This design was run with modified .lib files in place of the original ASAP7 PDK's. Gate delays, capacitances and power were changed (see the excerpt below), so these are not the results of the original ASAP7. The PDK's .lef, .gds and wire RC files are unchanged.

`src/rtl/cpu_run_ctrl.sv`:
```
// Run controller for single_cycle_cpu: streams a program into imem,
// runs the CPU until a halt address or cycle limit, captures x31.
module cpu_run_ctrl #(
  parameter int IMEM_DEPTH = 64,
  parameter int ADDR_W     = $clog2(IMEM_DEPTH),
  parameter int CYC_W      = 16
) (
  input  logic              clk,
  input  logic              rst,
  input  logic              host_valid,
  output logic              host_ready,
  input  logic [31:0]       host_data,
  input  logic              host_last,
  input  logic              start,
  input  logic              clear,
  input  logic [63:0]       halt_pc,
  input  logic [CYC_W-1:0]  cycle_limit,
  output logic              imem_we,
  output logic [ADDR_W-1:0] imem_waddr,
  output logic [31:0]       imem_wdata,
  output logic              cpu_rst,
  output logic              cpu_en,
  input  logic [63:0]       cpu_pc,
  input  logic [63:0]       debug_out,
  output logic              busy,
  output logic              done,
  output logic              timeout,
  output logic [63:0]       result,
  output logic [CYC_W-1:0]  cycles,
  output logic [ADDR_W:0]   load_count
);

  typedef enum logic [2:0] {
    S_IDLE,
    S_LOAD,
    S_READY,
    S_RUN,
    S_DONE
  } state_t;

  localparam logic [ADDR_W:0] FULL = (ADDR_W+1)'(IMEM_DEPTH);
  localparam logic [ADDR_W:0] LAST = FULL - 1'b1;

  state_t           state;
  state_t           state_nx;
  logic [CYC_W-1:0] limit;
  logic             lim_on;
  logic             at_halt;
  logic             at_limit;
  logic             beat;
  logic             wr;
  logic             go_run;
  logic             go_done;

  assign lim_on   = limit != '0;
  assign at_halt  = cpu_pc == halt_pc;
  assign at_limit = lim_on && (cycles == limit);

  assign host_ready = !rst
                   && (state == S_IDLE || state == S_LOAD)
                   && (load_count < FULL);
  assign beat = host_valid && host_ready;

  always_comb begin
    state_nx = state;
    cpu_rst  = 1'b1;
    cpu_en   = 1'b0;
    busy     = 1'b0;
    done     = 1'b0;
    unique case (state)
      S_IDLE: begin
        if (beat)
          state_nx = host_last ? S_READY : S_LOAD;
      end
      S_LOAD: begin
        busy = 1'b1;
        if (clear)
          state_nx = S_IDLE;
        else if (beat && (host_last || load_count == LAST))
          state_nx = S_READY;
      end
      S_READY: begin
        if (clear)
          state_nx = S_IDLE;
        else if (start)
          state_nx = S_RUN;
      end
      S_RUN: begin
        cpu_rst = 1'b0;
        busy    = 1'b1;
        cpu_en  = !at_halt && (!lim_on || cycles < limit);
        if (at_halt || at_limit)
          state_nx = S_DONE;
      end
      S_DONE: begin
        cpu_rst = 1'b0;
        done    = 1'b1;
        if (clear)
          state_nx = S_IDLE;
        else if (start)
          state_nx = S_READY;
      end
      default: state_nx = S_IDLE;
    endcase
  end

  // a clear in LOAD discards the beat it coincides with
  assign wr      = beat && (state_nx != S_IDLE);
  assign go_run  = (state == S_READY) && (state_nx == S_RUN);
  assign go_done = (state == S_RUN) && (state_nx == S_DONE);

  always_ff @(posedge clk) begin
    if (rst) begin
      state      <= S_IDLE;
      imem_we    <= 1'b0;
      imem_waddr <= '0;
      imem_wdata <= '0;
      load_count <= '0;
      limit      <= '0;
      cycles     <= '0;
      timeout    <= 1'b0;
      result     <= '0;
    end else begin
      state   <= state_nx;
      imem_we <= wr;
      if (wr) begin
        imem_waddr <= load_count[ADDR_W-1:0];
        imem_wdata <= host_data;
      end
      if (state_nx == S_IDLE)
        load_count <= '0;
      else if (wr)
        load_count <= load_count + 1'b1;
      if (go_run) begin
        limit   <= cycle_limit;
        cycles  <= '0;
        timeout <= 1'b0;
      end else if (cpu_en && cycles != '1) begin
        cycles <= cycles + 1'b1;
      end
      // CPU is frozen this cycle, so debug_out is stable
      if (go_done) begin
        result  <= debug_out;
        timeout <= !at_halt;
      end
    end
  end

endmodule
```
`config.mk`:
```
export PLATFORM = asap7
export DESIGN_NAME = cpu_run_ctrl
export DESIGN_NICKNAME = d
export VERILOG_FILES = /design/src/rtl/cpu_run_ctrl.sv
export SDC_FILE = /design/constraint.sdc
export NUM_CORES = 1
export LEC_CHECK = 0
export BC_NLDM_LIB_FILES = /design/modified/asap7sc7p5t_AO_RVT_FF_nldm_211120.lib /design/modified/asap7sc7p5t_INVBUF_RVT_FF_nldm_220122.lib /design/modified/asap7sc7p5t_OA_RVT_FF_nldm_211120.lib /design/modified/asap7sc7p5t_SIMPLE_RVT_FF_nldm_211120.lib /design/modified/asap7sc7p5t_SEQ_RVT_FF_nldm_220123.lib
export BUFFER_PORTS_ARGS = -buffer_cell BUFx3_ASAP7_75t_R
export CAP_MARGIN = 20
export CORE_MARGIN = 3
export CORE_UTILIZATION = 53
export CORNER = BC
export DETAILED_ROUTE_END_ITERATION = 10
export HOLD_SLACK_MARGIN = 3.0
export PLACE_DENSITY_LB_ADDON = 0.15
export SLEW_MARGIN = 20
export SYNTH_ARGS = -nofsm -noshare
export SYNTH_HDL_FRONTEND = slang
export SYNTH_SLANG_ARGS = --single-unit
```
`constraint.sdc`:
```
# times in ps, capacitances in fF
create_clock -name clk -period 1070 [get_ports clk]
set_input_delay 107 -clock clk [delete_from_list [all_inputs] [get_ports clk]]
set_output_delay 107 -clock clk [all_outputs]
set_load 1 [all_outputs]
```
`asap7_excerpts/config.mk`:
```
# Some lines of asap7/config.mk
# A value set with ?= is a default, which the design's own settings replace.
export DONT_USE_CELLS          = *x1p*_ASAP7* *xp*_ASAP7*
export DONT_USE_CELLS          += SDF* ICG*
export PLACE_DENSITY ?= 0.60
export MIN_ROUTING_LAYER       ?= M2
export MIN_CLK_ROUTING_LAYER   ?= M4
export MAX_ROUTING_LAYER       ?= M7
```
`asap7_excerpts/tech.lef`:
```
# Some lines of asap7/lef/asap7_tech_1x_201209.lef
LAYER M2
  TYPE ROUTING ;
  DIRECTION HORIZONTAL ;
  WIDTH 0.018 ;
  PITCH 0.045 0.036 ;
END M2
LAYER M3
  TYPE ROUTING ;
  DIRECTION VERTICAL ;
  PITCH 0.036 ;
  WIDTH 0.018 ;
END M3
LAYER M4
  TYPE ROUTING ;
  DIRECTION HORIZONTAL ;
  PITCH 0.048 ;
  WIDTH 0.024 ;
END M4
LAYER M5
  TYPE ROUTING ;
  DIRECTION VERTICAL ;
  PITCH 0.048 ;
  WIDTH 0.024 ;
END M5
LAYER M6
  TYPE ROUTING ;
  DIRECTION HORIZONTAL ;
  PITCH 0.064 ;
  WIDTH 0.032 ;
END M6
LAYER M7
  TYPE ROUTING ;
  DIRECTION VERTICAL ;
  PITCH 0.064 ;
  WIDTH 0.032 ;
  TYPE ROUTING ;
  DIRECTION VERTICAL ;
END M7
# Some lines of asap7/lef/asap7sc7p5t_28_R_1x_220121a.lef
SITE asap7sc7p5t
  CLASS CORE ;
  SIZE 0.054 BY 0.270 ;
END asap7sc7p5t
```
`asap7_excerpts/setRC.tcl`:
```
# Some lines of asap7/setRC.tcl
# kohm/um and fF/um, for estimates until the routed wires are extracted.
set_layer_rc -layer M2 -resistance 4.62311E-02 -capacitance 1.84542E-01
set_layer_rc -layer M3 -resistance 3.63251E-02 -capacitance 1.53955E-01
set_layer_rc -layer M4 -resistance 2.03083E-02 -capacitance 1.89434E-01
set_layer_rc -layer M5 -resistance 1.93005E-02 -capacitance 1.71593E-01
set_layer_rc -layer M6 -resistance 1.18619E-02 -capacitance 1.76146E-01
set_layer_rc -layer M7 -resistance 1.25311E-02 -capacitance 1.47030E-01
set_wire_rc -signal -resistance 3.23151E-02 -capacitance 1.73323E-01
set_wire_rc -clock -resistance 5.13971E-02 -capacitance 1.44549E-01
```
`asap7_excerpts/modified/cells.lib`:
```
/* Modified .lib (not the original ASAP7 values) */
/* Excerpt of the modified library that the flow read. It holds, for a selection of cell families,
   the type with the most instances after synthesis (run 1). It also covers part of the worst setup
   path after layout (run 1). Delay tables are given for some arcs of that path, cut to the rows and
   columns near its slews and loads. Where several tables fit an arc's edges, the slowest sets its
   delay; tables that set no delay on this path are left out. The other tables are samples, cut to
   their first index points. Units and nominal conditions, the same in each file, are given once.
   Other cells, attributes and tables are omitted. */
/* /design/modified/asap7sc7p5t_AO_RVT_FF_nldm_211120.lib (modified) */
library (asap7sc7p5t_AO_RVT_FF_nldm_211120) {
  delay_model : table_lookup;
  capacitive_load_unit (1,ff);
  leakage_power_unit : "1pW";
  time_unit : "1ps";
  voltage_unit : "1V";
  nom_voltage : 0.77;
  lu_table_template (delay_template_7x7_x1) {
    variable_1 : input_net_transition;
    variable_2 : total_output_net_capacitance;
  }
  cell (AOI21x1_ASAP7_75t_R) {
    area : 0.11664;
    leakage_power () {
      value : 42.8201;
    }
    pin (Y) {
      direction : output;
      function : "(!A1 * !B) + (!A2 * !B)";
      timing () {
        related_pin : "A1";
        timing_sense : negative_unate;
        timing_type : combinational;
        cell_rise (delay_template_7x7_x1) {
          index_1 ("5, 10, 20");
          index_2 ("0.36, 0.72, 1.44");
          values ( \
            "9.60871, 11.277, 14.4558", \
            "11.1224, 12.9771, 16.2109", \
            "13.1935, 15.3291, 19.1418" \
          );
        }
      }
    }
    pin (A1) {
      direction : input;
      capacitance : 1.11581;
    }
    pin (A2) {
      direction : input;
      capacitance : 0.980793;
    }
    pin (B) {
      direction : input;
      capacitance : 1.11746;
    }
  }
}
/* /design/modified/asap7sc7p5t_INVBUF_RVT_FF_nldm_220122.lib (modified) */
library (asap7sc7p5t_INVBUF_RVT_FF_nldm_211120) {
  lu_table_template (delay_template_7x7_x1) {
    variable_1 : input_net_transition;
    variable_2 : total_output_net_capacitance;
  }
  cell (BUFx2_ASAP7_75t_R) {
    area : 0.0729;
    leakage_power () {
      value : 41.7497;
    }
    pin (Y) {
      direction : output;
      function : "A";
    }
    pin (A) {
      direction : input;
      capacitance : 0.773236;
    }
  }
  cell (BUFx3_ASAP7_75t_R) {
    area : 0.08748;
    pin (Y) {
      direction : output;
      function : "A";
      timing () {
        related_pin : "A";
        timing_sense : positive_unate;
        timing_type : combinational;
        cell_rise (delay_template_7x7_x1) {
          index_1 ("10, 20, 40, 80");
          index_2 ("1.44, 2.88");
          values ( \
            "23.2362, 26.1564", \
            "28.0111, 30.9662", \
            "34.3327, 37.3974", \
            "42.4977, 45.7685" \
          );
        }
      }
    }
    pin (A) {
      direction : input;
      capacitance : 0.929307;
    }
  }
  cell (INVx1_ASAP7_75t_R) {
    area : 0.04374;
    leakage_power () {
      value : 24.136;
    }
    pin (Y) {
      direction : output;
      function : "!A";
      timing () {
        related_pin : "A";
        timing_sense : negative_unate;
        timing_type : combinational;
        cell_rise (delay_template_7x7_x1) {
          index_1 ("5, 10, 20");
          index_2 ("0.72, 1.44");
          values ( \
            "6.53804, 9.02404", \
            "8.3986, 11.141", \
            "11.0317, 14.6743" \
          );
        }
      }
    }
    pin (A) {
      direction : input;
      capacitance : 0.642693;
    }
  }
}
/* /design/modified/asap7sc7p5t_OA_RVT_FF_nldm_211120.lib (modified) */
library (asap7sc7p5t_OA_RVT_FF_nldm_211120) {
  lu_table_template (delay_template_7x7_x1) {
    variable_1 : input_net_transition;
    variable_2 : total_output_net_capacitance;
  }
  power_lut_template (power_template_7x7_x1) {
    variable_1 : input_transition_time;
    variable_2 : total_output_net_capacitance;
  }
  cell (OA211x2_ASAP7_75t_R) {
    area : 0.11664;
    leakage_power () {
      value : 48.3428;
    }
    pin (Y) {
      direction : output;
      function : "(A1 * B * C) + (A2 * B * C)";
      timing () {
        related_pin : "B";
        timing_sense : positive_unate;
        timing_type : combinational;
        when : "(A1 * A2 * C)";
        cell_fall (delay_template_7x7_x1) {
          index_1 ("5, 10");
          index_2 ("1.44, 2.88");
          values ( \
            "42.192, 46.9422", \
            "44.8049, 49.5497" \
          );
        }
      }
      internal_power () {
        related_pin : "C";
        when : "(!A1 * A2 * B)";
        rise_power (power_template_7x7_x1) {
          index_1 ("5, 10, 20");
          index_2 ("1.44, 2.88, 5.76");
          values ( \
            "0.278152, 0.285423, 0.296615", \
            "0.275572, 0.282598, 0.293886", \
            "0.272371, 0.278306, 0.281767" \
          );
        }
      }
    }
    pin (A1) {
      direction : input;
      capacitance : 0.503284;
    }
    pin (A2) {
      direction : input;
      capacitance : 0.53049;
    }
    pin (B) {
      direction : input;
      capacitance : 0.406426;
    }
    pin (C) {
      direction : input;
      capacitance : 0.415953;
    }
  }
}
/* /design/modified/asap7sc7p5t_SIMPLE_RVT_FF_nldm_211120.lib (modified) */
library (asap7sc7p5t_SIMPLE_RVT_FF_nldm_250407) {
  lu_table_template (delay_template_7x7) {
    variable_1 : input_net_transition;
    variable_2 : total_output_net_capacitance;
  }
  power_lut_template (power_template_7x7) {
    variable_1 : input_transition_time;
    variable_2 : total_output_net_capacitance;
  }
  cell (AND4x1_ASAP7_75t_R) {
    area : 0.10206;
    cell_leakage_power : 28.599;
    leakage_power () {
      value : 28.599;
    }
    pin (Y) {
      direction : output;
      function : "(A * B * C * D)";
      timing () {
        related_pin : "A";
        timing_sense : positive_unate;
        timing_type : combinational;
        cell_rise (delay_template_7x7) {
          index_1 ("5, 10");
          index_2 ("0.72, 1.44");
          values ( \
            "20.7474, 23.8924", \
            "22.0092, 25.1527" \
          );
        }
      }
    }
    pin (A) {
      direction : input;
      capacitance : 0.762804;
    }
    pin (B) {
      direction : input;
      capacitance : 0.712076;
    }
    pin (C) {
      direction : input;
      capacitance : 0.710049;
    }
    pin (D) {
      direction : input;
      capacitance : 0.730865;
    }
  }
  cell (MAJx2_ASAP7_75t_R) {
    area : 0.13122;
    cell_leakage_power : 90.0204;
    leakage_power () {
      value : 90.0204;
    }
    pin (Y) {
      direction : output;
      function : "(A * B) + (A * C) + (B * C)";
      timing () {
        related_pin : "A";
        timing_sense : positive_unate;
        timing_type : combinational;
        cell_rise (delay_template_7x7) {
          index_1 ("5, 10, 20");
          index_2 ("1.44, 2.88, 5.76");
          values ( \
            "18.0855, 20.8835, 25.6702", \
            "19.6573, 22.451, 27.226", \
            "22.7666, 25.552, 30.3159" \
          );
        }
      }
    }
    pin (A) {
      direction : input;
      capacitance : 0.785506;
    }
    pin (B) {
      direction : input;
      capacitance : 1.48833;
    }
    pin (C) {
      direction : input;
      capacitance : 1.2817;
    }
  }
  cell (NAND2x1_ASAP7_75t_R) {
    area : 0.08748;
    cell_leakage_power : 39.4323;
    leakage_power () {
      value : 39.4323;
    }
    pin (Y) {
      direction : output;
      function : "(!A) + (!B)";
      timing () {
        related_pin : "A";
        timing_sense : negative_unate;
        timing_type : combinational;
        cell_rise (delay_template_7x7) {
          index_1 ("5, 10, 20");
          index_2 ("0.72, 1.44, 2.88");
          values ( \
            "10.5467, 13.2698, 18.563", \
            "12.7758, 15.5152, 20.8444", \
            "16.7202, 19.9796, 25.519" \
          );
        }
      }
    }
    pin (A) {
      direction : input;
      capacitance : 1.19767;
    }
    pin (B) {
      direction : input;
      capacitance : 1.19941;
    }
  }
  cell (NOR2x1_ASAP7_75t_R) {
    area : 0.08748;
    cell_leakage_power : 19.7253;
    leakage_power () {
      value : 19.7253;
    }
    pin (Y) {
      direction : output;
      function : "(!A * !B)";
      timing () {
        related_pin : "B";
        timing_sense : negative_unate;
        timing_type : combinational;
        cell_rise (delay_template_7x7) {
          index_1 ("80, 160, 320");
          index_2 ("0.72, 1.44, 2.88");
          values ( \
            "22.3256, 29.5738, 41.3521", \
            "28.7368, 38.1484, 53.376", \
            "37.2049, 49.4643, 69.2648" \
          );
        }
      }
    }
    pin (A) {
      direction : input;
      capacitance : 1.18749;
    }
    pin (B) {
      direction : input;
      capacitance : 1.20357;
    }
  }
  cell (OR3x1_ASAP7_75t_R) {
    area : 0.08748;
    cell_leakage_power : 51.6928;
    leakage_power () {
      value : 51.6928;
    }
    pin (Y) {
      direction : output;
      function : "(A) + (B) + (C)";
    }
    pin (A) {
      direction : input;
      capacitance : 0.77136;
    }
    pin (B) {
      direction : input;
      capacitance : 0.723561;
    }
    pin (C) {
      direction : input;
      capacitance : 0.762596;
    }
  }
  cell (OR3x2_ASAP7_75t_R) {
    area : 0.10206;
    pin (Y) {
      direction : output;
      function : "(A) + (B) + (C)";
      timing () {
        related_pin : "C";
        timing_sense : positive_unate;
        timing_type : combinational;
        cell_fall (delay_template_7x7) {
          index_1 ("5, 10, 20");
          index_2 ("23.04, 46.08");
          values ( \
            "58.4957, 87.7295", \
            "59.474, 88.7158", \
            "61.3173, 90.5637" \
          );
        }
      }
    }
    pin (A) {
      direction : input;
      capacitance : 0.772394;
    }
    pin (B) {
      direction : input;
      capacitance : 0.723498;
    }
    pin (C) {
      direction : input;
      capacitance : 0.759221;
    }
  }
  cell (XNOR2x2_ASAP7_75t_R) {
    area : 0.16038;
    cell_leakage_power : 83.3571;
    leakage_power () {
      value : 83.3571;
    }
    pin (Y) {
      direction : output;
      function : "(A * B) + (!A * !B)";
      timing () {
        related_pin : "B";
        timing_sense : negative_unate;
        timing_type : combinational;
        when : "!A";
        cell_fall (delay_template_7x7) {
          index_1 ("40, 80");
          index_2 ("1.44, 2.88");
          values ( \
            "29.1008, 31.5652", \
            "32.6524, 35.0982" \
          );
        }
      }
      internal_power () {
        related_pin : "B";
        rise_power (power_template_7x7) {
          index_1 ("5, 10");
          index_2 ("1.44, 2.88, 5.76");
          values ( \
            "2.05002, 2.08237, 2.10982", \
            "2.03043, 2.06085, 2.08998" \
          );
        }
      }
    }
    pin (A) {
      direction : input;
      capacitance : 1.22293;
    }
    pin (B) {
      direction : input;
      capacitance : 1.1462;
    }
  }
}
/* /design/modified/asap7sc7p5t_SEQ_RVT_FF_nldm_220123.lib (modified) */
library (asap7sc7p5t_SEQ_RVT_FF_nldm_220123) {
  lu_table_template (delay_template_7x7) {
    variable_1 : input_net_transition;
    variable_2 : total_output_net_capacitance;
  }
  power_lut_template (passive_power_template_7x1) {
    variable_1 : input_transition_time;
  }
  cell (DFFHQNx1_ASAP7_75t_R) {
    area : 0.2916;
    leakage_power () {
      value : 110.01;
    }
    pin (QN) {
      direction : output;
      function : "IQN";
      timing () {
        related_pin : "CLK";
        timing_sense : non_unate;
        timing_type : rising_edge;
        cell_rise (delay_template_7x7) {
          index_1 ("20, 40");
          index_2 ("2.88, 5.76");
          values ( \
            "77.0067, 92.0515", \
            "83.1282, 98.1712" \
          );
        }
      }
    }
    pin (CLK) {
      direction : input;
      capacitance : 0.652512;
      internal_power () {
        when : "(!D * !QN)";
        fall_power (passive_power_template_7x1) {
          index_1 ("5, 10");
          values ( \
            "1.1533, 1.14399" \
          );
        }
      }
    }
    pin (D) {
      direction : input;
      capacitance : 0.776687;
    }
    ff (IQN,IQNN) {
      clocked_on : "CLK";
      next_state : "!D";
    }
  }
}
```
(results with the modified .lib)
# The excerpt's cells in the synthesized netlist (run 1)
# synth_cells_by_type
lib_cell	n	area_um2
DFFHQNx1	146	42.574
INVx1	126	5.511
OA211x2	93	10.848
NAND2x1	90	7.873
XNOR2x2	81	12.991
BUFx2	29	2.114
OR3x1	24	2.100
AND4x1	21	2.143
AOI21x1	17	1.983
BUFx3	4	0.350
NOR2x1	4	0.350
MAJx2	1	0.131
OR3x2	1	0.102
other types (25)	178	19.260
all cells	815	108.329

# Slew, load and delay along the final worst setup path (run 1)
# Loads are pin plus wire capacitance. Wire resistance can move a delay away from a plain table lookup.
# layout_launch
path_kind	reg-to-output
launch_clock_arrival_ps	130.4
# layout_arcs
lib_cell	pins	edges	wire_delay_in_ps	input_transition_ps	fanout	output_load_fF	cell_delay_ps
DFFHQNx1	CLK->QN	rise->rise	0.0	26.2	5	5.59	92.7
XNOR2x2	B->Y	rise->fall	0.7	69.4	1	0.43	30.0
OA211x2	B->Y	fall->fall	0.0	6.9	2	1.25	42.5
OA31x2	B1->Y	fall->fall	0.1	17.4	1	0.78	36.2
OA21x2	A1->Y	fall->fall	0.0	12.9	1	0.81	29.0
OA21x2	A2->Y	fall->fall	0.1	10.7	1	1.26	30.0
OR3x2	C->Y	fall->fall	0.2	12.6	30	32.02	62.3
NOR2x1	B->Y	fall->rise	16.5	114.1	1	0.99	28.1
BUFx3	A->Y	rise->rise	0.1	38.9	1	1.23	33.5
# layout_capture
arrival_time_ps	532.6
required_ps	963.0
setup_slack_ps	430.4

(results with the modified .lib)
==> flow_summary.ini, run 1 <==
[global_route]
grtUsageTotal_pct = 10.03
grt_max_degree = 127
grt-ovfl-total = 0
grt_pass1_wl_mm = 5.017
grt_pass1_vias = 8530

[critical_path]
start_kind = flop
critPathRequiredTime_ps = 963
cpMostUsedCell = OA21x2
worst_path_max_delay_cell = DFFHQNx1
critical_path_arrival_ps = 533
worstPathMaxFanout = 30
crit_type = reg -> out
worst_setup_path_end_kind = output pin
slowest_delay_ps = 93
path_cells = XNOR2x2, OA211x2, OA31x2, OA21x2, OA21x2, OR3x2, NOR2x1, BUFx3

[cts]
clock_path_buffers = 2
clk_pin_slew_ps = 26
clkSinkCount = 146
clk_latency_ps = 132
h-tree-depth = 4
cts_buffers = 17
cts_tree = built
cts-resized-gates = 0
root_buffer = BUFx4

[die]
initial_utilization_pct = 54.12
die-width_um = 20.30
die_h_um = 20.30
core.rowCount = 52
dieArea_um2 = 411.9
core_area_um2 = 200.2
io_pins = 378

[cells_and_area]
finalNonFillerCells = 1350
diodes = 0
nets = 1479
post_route_cells_drive_above_1_share_pct = 60.11
area_growth_pct = 41.27

[synth]
yosys_warnings = 1
synth_compound_area_share_pct = 22.40
synthAdderAreaFrac_pct = 0.1211
synth_top_area_share_pct = 39.30
synth_top_area_cell = DFFHQNx1
synth_flop_cell = DFFHQNx1
synth-simple-area-share_pct = 16.61
synth_xor_area_share_pct = 11.99
ys_types = 38
ys_seq_area_share_pct = 39.30
synth_area_um2 = 108.3
ys_async_sr_fraction_pct = 0
avgSynthCellArea_um2 = 0.1329
synthTopCellsByArea = DFFHQNx1, XNOR2x2, OA211x2
synthCells = 815
synth_comb_area_leader = compound AO/OA/AOI/OAI gates
syn_nets = 1061
synth-seq-cells = 146

[timing]
fin_skew_ps = 8.566
fin_crit_sh_pct = 59.78
slew_headroom_pct = 26.73
fmax_ghz = 1.563
fin_tns_setup_ps = 0
post-route-min-period_ps = 639.6
finalHoldViolations = 0
setup_violations = 0
max_slew.worst_pin.slew_ps = 234.5
grt_setup_unrepaired = no
drv_slew = 0

[place]
io_buffers = 377
place_inst = 1254
gp_congestion = 0.5859
dp_hpwl_mm = 3.012

[drt]
via_count = 9174
drt.antenna.violating_nets = 0
wl_per_cell_um = 2.721
viasPerCell = 6.796
dr.pass1.iters = 4
first_iter_violations = 208
drt_wl_total_mm = 3.674
drc = 0

[pwr]
seq_power_share_pct = 48.1
p_comb_share_pct = 15.0
net-switching-power_w = 0.0001536
power.leakage_nw = 59.42
ir_worst_vdd_mv = 1.814
power_density_mw_per_mm2 = 4617
netSwitchingFraction_pct = 21.74
fin_total_pwr_w = 0.0007066
clkPwrFrac_pct = 36.9
p_int_w = 0.0005529

[flow_run]
drv_cap = 0

[hold_path]
hold_path_class = in -> reg

[run_status]
status = finished clean
state kept, by name (all words and copies together) (netlist names):
register	cells
result	64
imem_wdata	32
cycles	16
limit	16
load_count	7
imem_waddr	6
state	3
imem_we	1
timeout	1
path summary, 6_finish.rpt:
kind	start	end	slack [ps]	cells after the start
setup reg to reg	limit[14]	result[37]	485	10
setup / recovery	cycles[2]	cpu_en	430	8
hold reg to reg	imem_waddr[5]	imem_waddr[5]	64	1
hold / removal	clear	state[2]	7	3
cell families after synthesis:
logic type	count (synthesis)
buffers and inverters	182
and+or+nand+nor	190
AOI/OAI and AO/OA	215
DFF	146
adders and majority gates	1
xor gates and xnor gates	81
cells in the mapped netlist (10+ instances only):
cell,count
AND3x1,10
AND4x1,21
AND5x1,10
AO21x1,10
AOI21x1,17
BUFx2,29
DFFHQNx1,146
INVx1,126
NAND2x1,90
OA211x2,93
OA21x2,68
OAI21x1,16
OR3x1,24
XNOR2x2,81
power groups by stage:
| stage | Combinational (W) | Clock, W | Sequential, W |
|---|---|---|---|
| 6_report | 0.000106 | 0.000261 | 0.000340 |
| 3_5_place_dp | 0.0000997 | 0 | 0.000353 |
| 4_1_cts | 0.000100 | 0.000262 | 0.000340 |
| 2_1_floorplan | 0.0000577 | 0 | 0.000352 |
| 5_1_grt | 0.000110 | 0.000269 | 0.000340 |
| 3_3_place_gp | 0.0000990 | 0 | 0.000353 |
timing repair:
item	4_1_cts	5_1_grt
endpoints found under the setup margin	0	0
hold buffers	3	61
hold endpoints to repair	5	61
setup buffers	0	0
worst max-delay path: cells and delay by family (launching register included):
family                    cells  cell delay [ps]
AOI/OAI and AO/OA             4              138
DFF                           1               93
and+or+nand+nor               2               90
buffers and inverters         1               34
xor gates and xnor gates      1               30
metrics by stage:
step	hold WS, ps	util [%]	setup slack, ps	instance area, um^2
2_1_floorplan	60.35	-	627.2	108.3
3_3_place_gp	61.89	70.16	448.9	140.4
3_5_place_dp	62.45	70.30	441.3	140.7
4_1_cts	3.087	74.24	429.9	148.6
5_1_grt	3.027	76.46	415.0	153.0
6_report	6.867	76.46	430.4	153.0
layer usage:
| metal | vias up | GRT usage [%] | wire length, um |
|---|---|---|---|
| M1 | 3581 | - | - |
| M2 | 4696 | 16.67 | 1067 |
| M3 | 669 | 15.84 | 1441 |
| M4 | 220 | 10.45 | 736 |
| M5 | 6 | 7.755 | 423 |
| M6 | 2 | 0 | 0 |
| M7 | - | 0 | 4 |
cell usage in the layout, fill, tap and decap left out, drive strengths merged, types with 2 or more instances in the layout:
cell type,synthesis,layout
BUF,46,465
DFFHQN,146,146
INV,136,139
OA211,93,93
NAND2,90,90
XNOR2,81,81
OA21,68,68
OR3,25,25
AND4,23,23
AOI21,17,17
OAI21,16,16
AND3,10,10
AND5,10,10
AO21,10,10
OR4,9,9
CKINVDC,0,9
AND2,8,8
OR5,6,6
AO22,5,5
NOR2,5,5
OA221,2,2
OA22,2,2
OR2,2,2
final cells by class:
class,count,area (um^2)
multi-input cells,487,55.37
clock inverters,12,3.324
flip-flops and latches,146,42.57
fillers,974,47.12
repair buffers,445,38.17
well taps,104,3.033
clock buffers,20,4.330
inverters,136,6.226
Power figures use the tool's default switching activity.
==> run 2: changes to the inputs <==
- ABC_AREA: not set -> 1
- CORE_UTILIZATION: 53 -> 51
- clock period: 1070 -> 630 ps (I/O delays scaled with it)
(results with the modified .lib)
==> run 2 against run 1 <==
Clock power grew 70%. Final area grew 20%. Largest power group unchanged. Largest cell class unchanged. Sequential cell count is the same.
==> flow_summary.ini, run 2 <==
[cells_and_area]
diodes = 0
largest_reg_flops = 64
regArea_um2 = 42.57
post_route_cells_drive_above_1_share_pct = 58.00
final_cell_mix = BUFx3, INVx1, BUFx2
fill_cells = 1093
mostFrequentLayoutCell = BUFx3
area_growth_pct = 45.19
top_register = result
nets = 1876
finalInstanceArea_um2 = 183.6
top_regs = result: 64 flops, imem_wdata: 32 flops
multi_input_area_um2 = 68.51

[cts]
cts-resized-gates = 0
cts_setup_buffers = 0
clkSinkCount = 146
cts_tree = built
root_buffer = BUFx4
h-tree-depth = 4
clk_latency_ps = 135
cts_buffers = 17
clock_path_buffers = 2
clk_pin_slew_ps = 32

[drt]
drt_wl_total_mm = 4.024
wl_m2_mm = 1.143
via_count = 10870
drt.antenna.violating_nets = 0
viasPerCell = 6.184
m3WireLength_mm = 1.682
top_layer_used = M5
wl_m4_um = 724
first_iter_violations = 251
drc = 0
dr.pass1.iters = 4
wl_per_cell_um = 2.290

[synth]
synth_top_area_cell = DFFHQNx1
synthTopCellsByArea = DFFHQNx1, XNOR2x2, INVx1
yosys-top-cells-count = INVx1, DFFHQNx1, NAND2x1, AND2x2, XNOR2x2
synth_top_area_share_pct = 33.67
synthCells = 1048
synth.most_common_cell = INVx1
synth-seq-cells = 146
synth_flop_cell = DFFHQNx1
ys_types = 35
synth_area_um2 = 126.4
ys_seq_area_share_pct = 33.67
avgSynthCellArea_um2 = 0.1206
syn_nets = 1294
ys_async_sr_fraction_pct = 0
yosys_warnings = 1

[critical_path]
slowest_delay_ps = 98
worst_path_max_delay_cell = DFFHQNx1
critPathRequiredTime_ps = 567
worstPathMaxFanout = 15
critical_path_arrival_ps = 530
path_cells = NAND2x1, AOI21x1, OA21x2, OR2x2, AOI21x1, OAI21x1, NAND2x1, BUFx3, INVx1, BUFx3
crit_type = reg -> out
reg2regPathDepth = 10
start_kind = flop
worst_setup_path_end_kind = output pin

[die]
core.rowCount = 57
core_area_um2 = 241.8
io_pins = 378
die-width_um = 21.75
initial_utilization_pct = 52.28
die_h_um = 21.75
dieArea_um2 = 472.8

[global_route]
grt_max_degree = 83
grt_pass1_vias = 10600
grtUsageTotal_pct = 9.911
grt-ovfl-total = 0
grt_pass1_wl_mm = 5.877

[timing]
fin_skew_ps = 10.92
fmax_ghz = 1.687
fin_tns_setup_ps = 0
drv_slew = 0
grt_setup_unrepaired = no
finalHoldViolations = 0
post-route-min-period_ps = 592.9
setup_ws_ps = 37.10
whs_ps = 6.354
setup_violations = 0
slew_headroom_pct = 19.05
max_slew.worst_pin.slew_ps = 259.0
fin_crit_sh_pct = 94.11

[pwr]
seq_power_share_pct = 46.3
power.leakage_nw = 72.98
clkPwrFrac_pct = 36.6
ir_worst_vdd_mv = 3.184
power_density_mw_per_mm2 = 6605
netSwitchingFraction_pct = 24.83
p_int_w = 0.0009113
net-switching-power_w = 0.0003011
p_comb_share_pct = 17.1

[place]
placed_area_um2 = 159.0
gp_congestion = 0.5556
io_buffers = 377
dp_slack_ps = 136.9
dp_hpwl_mm = 3.070

[run_status]
status = finished clean

[hold_path]
hold_path_class = in -> reg
hold_depth = 5

[flow_run]
drv_cap = 0
[run 2: layer usage]
metal	vias to the layer above	global-route usage, %
M7	-	0
M6	0	0
M5	0	7.186
M4	271	8.656
M3	740	17.55
M2	5444	16.18
M1	4411	-
[run 2: final cells by class]
class,instances,area share [%]
clock buffer,18,1.930
inverter,241,5.837
tap,114,1.811
timing repair buffer,615,27.58
sequential,146,23.19
multi-input combinational,609,37.32
clock inverter,14,2.335
[run 2: cell families after synthesis]
kind of cell / count (synthesis) / synth area share (%)
compound gates: 214 / 19.70
buf+inv: 293 / 12.19
simple gates: 292 / 21.49
flops: 146 / 33.67
xor+xnor: 98 / 12.43
fa+ha+maj: 5 / 0.5189
[run 2: worst paths after layout]
check                                      to          start  slack, ps
worst min-delay path               result[36]  debug_out[36]          6
worst max-delay path                   cpu_en      cycles[1]         37
worst min register to register  imem_waddr[4]  load_count[4]         73
worst max register to register     result[52]       limit[7]        108
[run 2: critical path: cells and delay by family, from the launching register on]
kind	cells	cell delay [ps]
buf+inv	3	126
flops	1	98
compound gates	4	85
simple gates	3	85
[run 2: per-stage QoR]
stage / std cells / utilization, % / total power (W)
after floorplan: 1048 / - / 0.0006965
after global placement: 1495 / 65.74 / 0.0007524
after detailed placement: 1495 / 65.74 / 0.0007533
after CTS: 1739 / 75.37 / 0.001211
after global routing: 1757 / 75.91 / 0.001236
final: 1757 / 75.91 / 0.001213
[run 2: power groups by stage]
stage | clock network [W] | registers [W] | logic [W]
2_1_floorplan | 0 | 0.000583 | 0.000114
5_1_grt | 0.000460 | 0.000561 | 0.000215
3_5_place_dp | 0 | 0.000583 | 0.000170
3_3_place_gp | 0 | 0.000583 | 0.000170
6_report | 0.000444 | 0.000561 | 0.000207
4_1_cts | 0.000447 | 0.000561 | 0.000204
[run 2: repair_timing]
action                     in CTS  in global routing
setup endpoints to repair       0                  0
hold buffers                  212                 18
hold endpoints to repair      118                 18
==> run 3: changes to the inputs <==
==> constraint.sdc (replaced) <==
# times in ps, capacitances in fF
create_clock -name clk -period 630 [get_ports clk]
set_input_delay 31.5 -clock clk [delete_from_list [all_inputs] [get_ports clk]]
set_output_delay 31.5 -clock clk [all_outputs]
set_load 1 [all_outputs]
(results with the modified .lib)
==> run 3 against run 2 <==
Largest cell class unchanged. Combinational power increased by 13%. Core utilization increased by 5.5 points. Highest routed layer is now M6. Routed wire length increased by 15%. Clock power increased by 2%. Hold slack got worse by 5.4 ps. Critical path type is now reg -> reg. Register-to-register slack got worse by 73 ps. Largest power group unchanged.
==> flow_summary.ini, run 3 (synthesis gave the netlist of run 2 again) <==
[run_status]
status = finished clean

[pwr]
net-switching-power_w = 0.0003141
seq_power_share_pct = 44.9
netSwitchingFraction_pct = 25.14
p_int_w = 0.0009356
power.leakage_nw = 78.51
power_density_mw_per_mm2 = 6345
ir_worst_vdd_mv = 3.312
clkPwrFrac_pct = 36.4
p_comb_share_pct = 18.7

[cts]
cts_tree = built
h-tree-depth = 4
clk_latency_ps = 135
root_buffer = BUFx4
clock_path_buffers = 2
cts_buffers = 17
clk_pin_slew_ps = 28
clkSinkCount = 146
cts_setup_buffers = 0
cts-resized-gates = 0

[cells_and_area]
fill_cells = 928
largest_reg_flops = 64
post_route_cells_drive_above_1_share_pct = 62.36
mostFrequentLayoutCell = BUFx2
top_register = result
nets = 2066
area_growth_pct = 55.79
diodes = 0
top_regs = result: 64 flops, imem_wdata: 32 flops
final_cell_mix = BUFx2, BUFx3, INVx1
fin_util_pct = 81.45

[global_route]
grt_pass1_vias = 11300
grt-ovfl-total = 0
grtUsageTotal_pct = 10.62
grt_max_degree = 84
grt_pass1_wl_mm = 6.282

[drt]
first_iter_violations = 314
drt.antenna.violating_nets = 0
wl_per_cell_um = 2.370
wl_m4_um = 775
top_layer_used = M6
viasPerCell = 6.221
drc = 0
drt_wl_total_mm = 4.615
wl_m2_mm = 1.256
dr.pass1.iters = 4
via_count = 12110
m3WireLength_mm = 2.068

[hold_path]
hold_depth = 3
hold_path_class = in -> reg

[flow_run]
drv_cap = 0

[die]
dieArea_um2 = 472.8
die_h_um = 21.75
core_area_um2 = 241.8
die-width_um = 21.75
initial_utilization_pct = 52.28
core.rowCount = 57
io_pins = 378

[timing]
fin_skew_ps = 10.05
slew_headroom_pct = 24.45
fin_tns_setup_ps = 0
drv_slew = 0
whs_ps = 0.9589
finalHoldViolations = 0
grt_setup_unrepaired = no
fin_crit_sh_pct = 94.49
fmax_ghz = 1.680
max_slew.worst_pin.slew_ps = 241.8
post-route-min-period_ps = 595.3
setup_violations = 0

[critical_path]
crit_type = reg -> reg
start_kind = flop
worst_setup_path_end_kind = flop
critical_path_arrival_ps = 709
worstPathMaxFanout = 77
critPathRequiredTime_ps = 744
reg2regPathDepth = 13

[place]
gp_congestion = 0.5490
dp_hpwl_mm = 3.092
io_buffers = 377
## run 3: path summary, 6_finish.rpt
path	slack, ps	startpoint	endpoint
max	35	state[1]	imem_wdata[28]
max reg2reg	35	state[1]	imem_wdata[28]
min	1	rst	imem_waddr[4]
min reg2reg	73	cycles[15]	cycles[15]
## run 3: layer usage
| layer | global-route usage (%) | vias up |
|---|---|---|
| M4 | 9.327 | 275 |
| M5 | 7.831 | 2 |
| M1 | - | 4791 |
| M2 | 16.67 | 6165 |
| M3 | 19.24 | 880 |
| M6 | 0 | 0 |
| M7 | 0 | - |
## run 3: what timing repair did
action | 4_1_cts | 5_1_grt
hold buffers | 307 | 112
setup endpoints to repair | 0 | 0
hold endpoints to repair | 124 | 56
## run 3: critical path, stage by stage (launching register included)
cell	delay, ps
DFFHQNx1	86
AND2x2	30
AND3x2	30
NAND2x2	45
INVx4	28
OAI21x1	22
OAI21x1	20
BUFx2	32
AOI21x1	20
AND3x4	54
OR3x1	56
BUFx2	29
AOI21x1	16
BUFx2	41
## run 3: power groups by stage
stage,Clock (W),Combinational (W),Sequential [W]
5_1_grt,0.000466,0.000241,0.000561
3_3_place_gp,0,0.000170,0.000583
2_1_floorplan,0,0.000114,0.000583
3_5_place_dp,0,0.000170,0.000583
4_1_cts,0.000453,0.000211,0.000561
6_report,0.000455,0.000234,0.000561
## run 3: layout make-up
cell class	instances	area, um^2	share of cell area [%]
Clock inverter	14	3.499	1.776
Multi-Input combinational cell	609	68.51	34.78
Inverter	241	10.72	5.440
Tap cell	114	3.324	1.688
Timing Repair Buffer	805	64.66	32.83
Sequential cell	146	42.57	21.61
Clock buffer	18	3.689	1.873
## run 3: through the flow
stage | total power, W | worst slack (ps) | instance area [um^2] | std cells
floorplan | 0.0006965 | 205.2 | 126.4 | 1048
global placement | 0.0007524 | 131.1 | 158.8 | 1494
detailed placement | 0.0007532 | 128.2 | 158.8 | 1494
CTS | 0.001225 | 56.41 | 188.3 | 1833
global route | 0.001269 | 31.83 | 197.0 | 1947
finish | 0.001250 | 34.74 | 197.0 | 1947
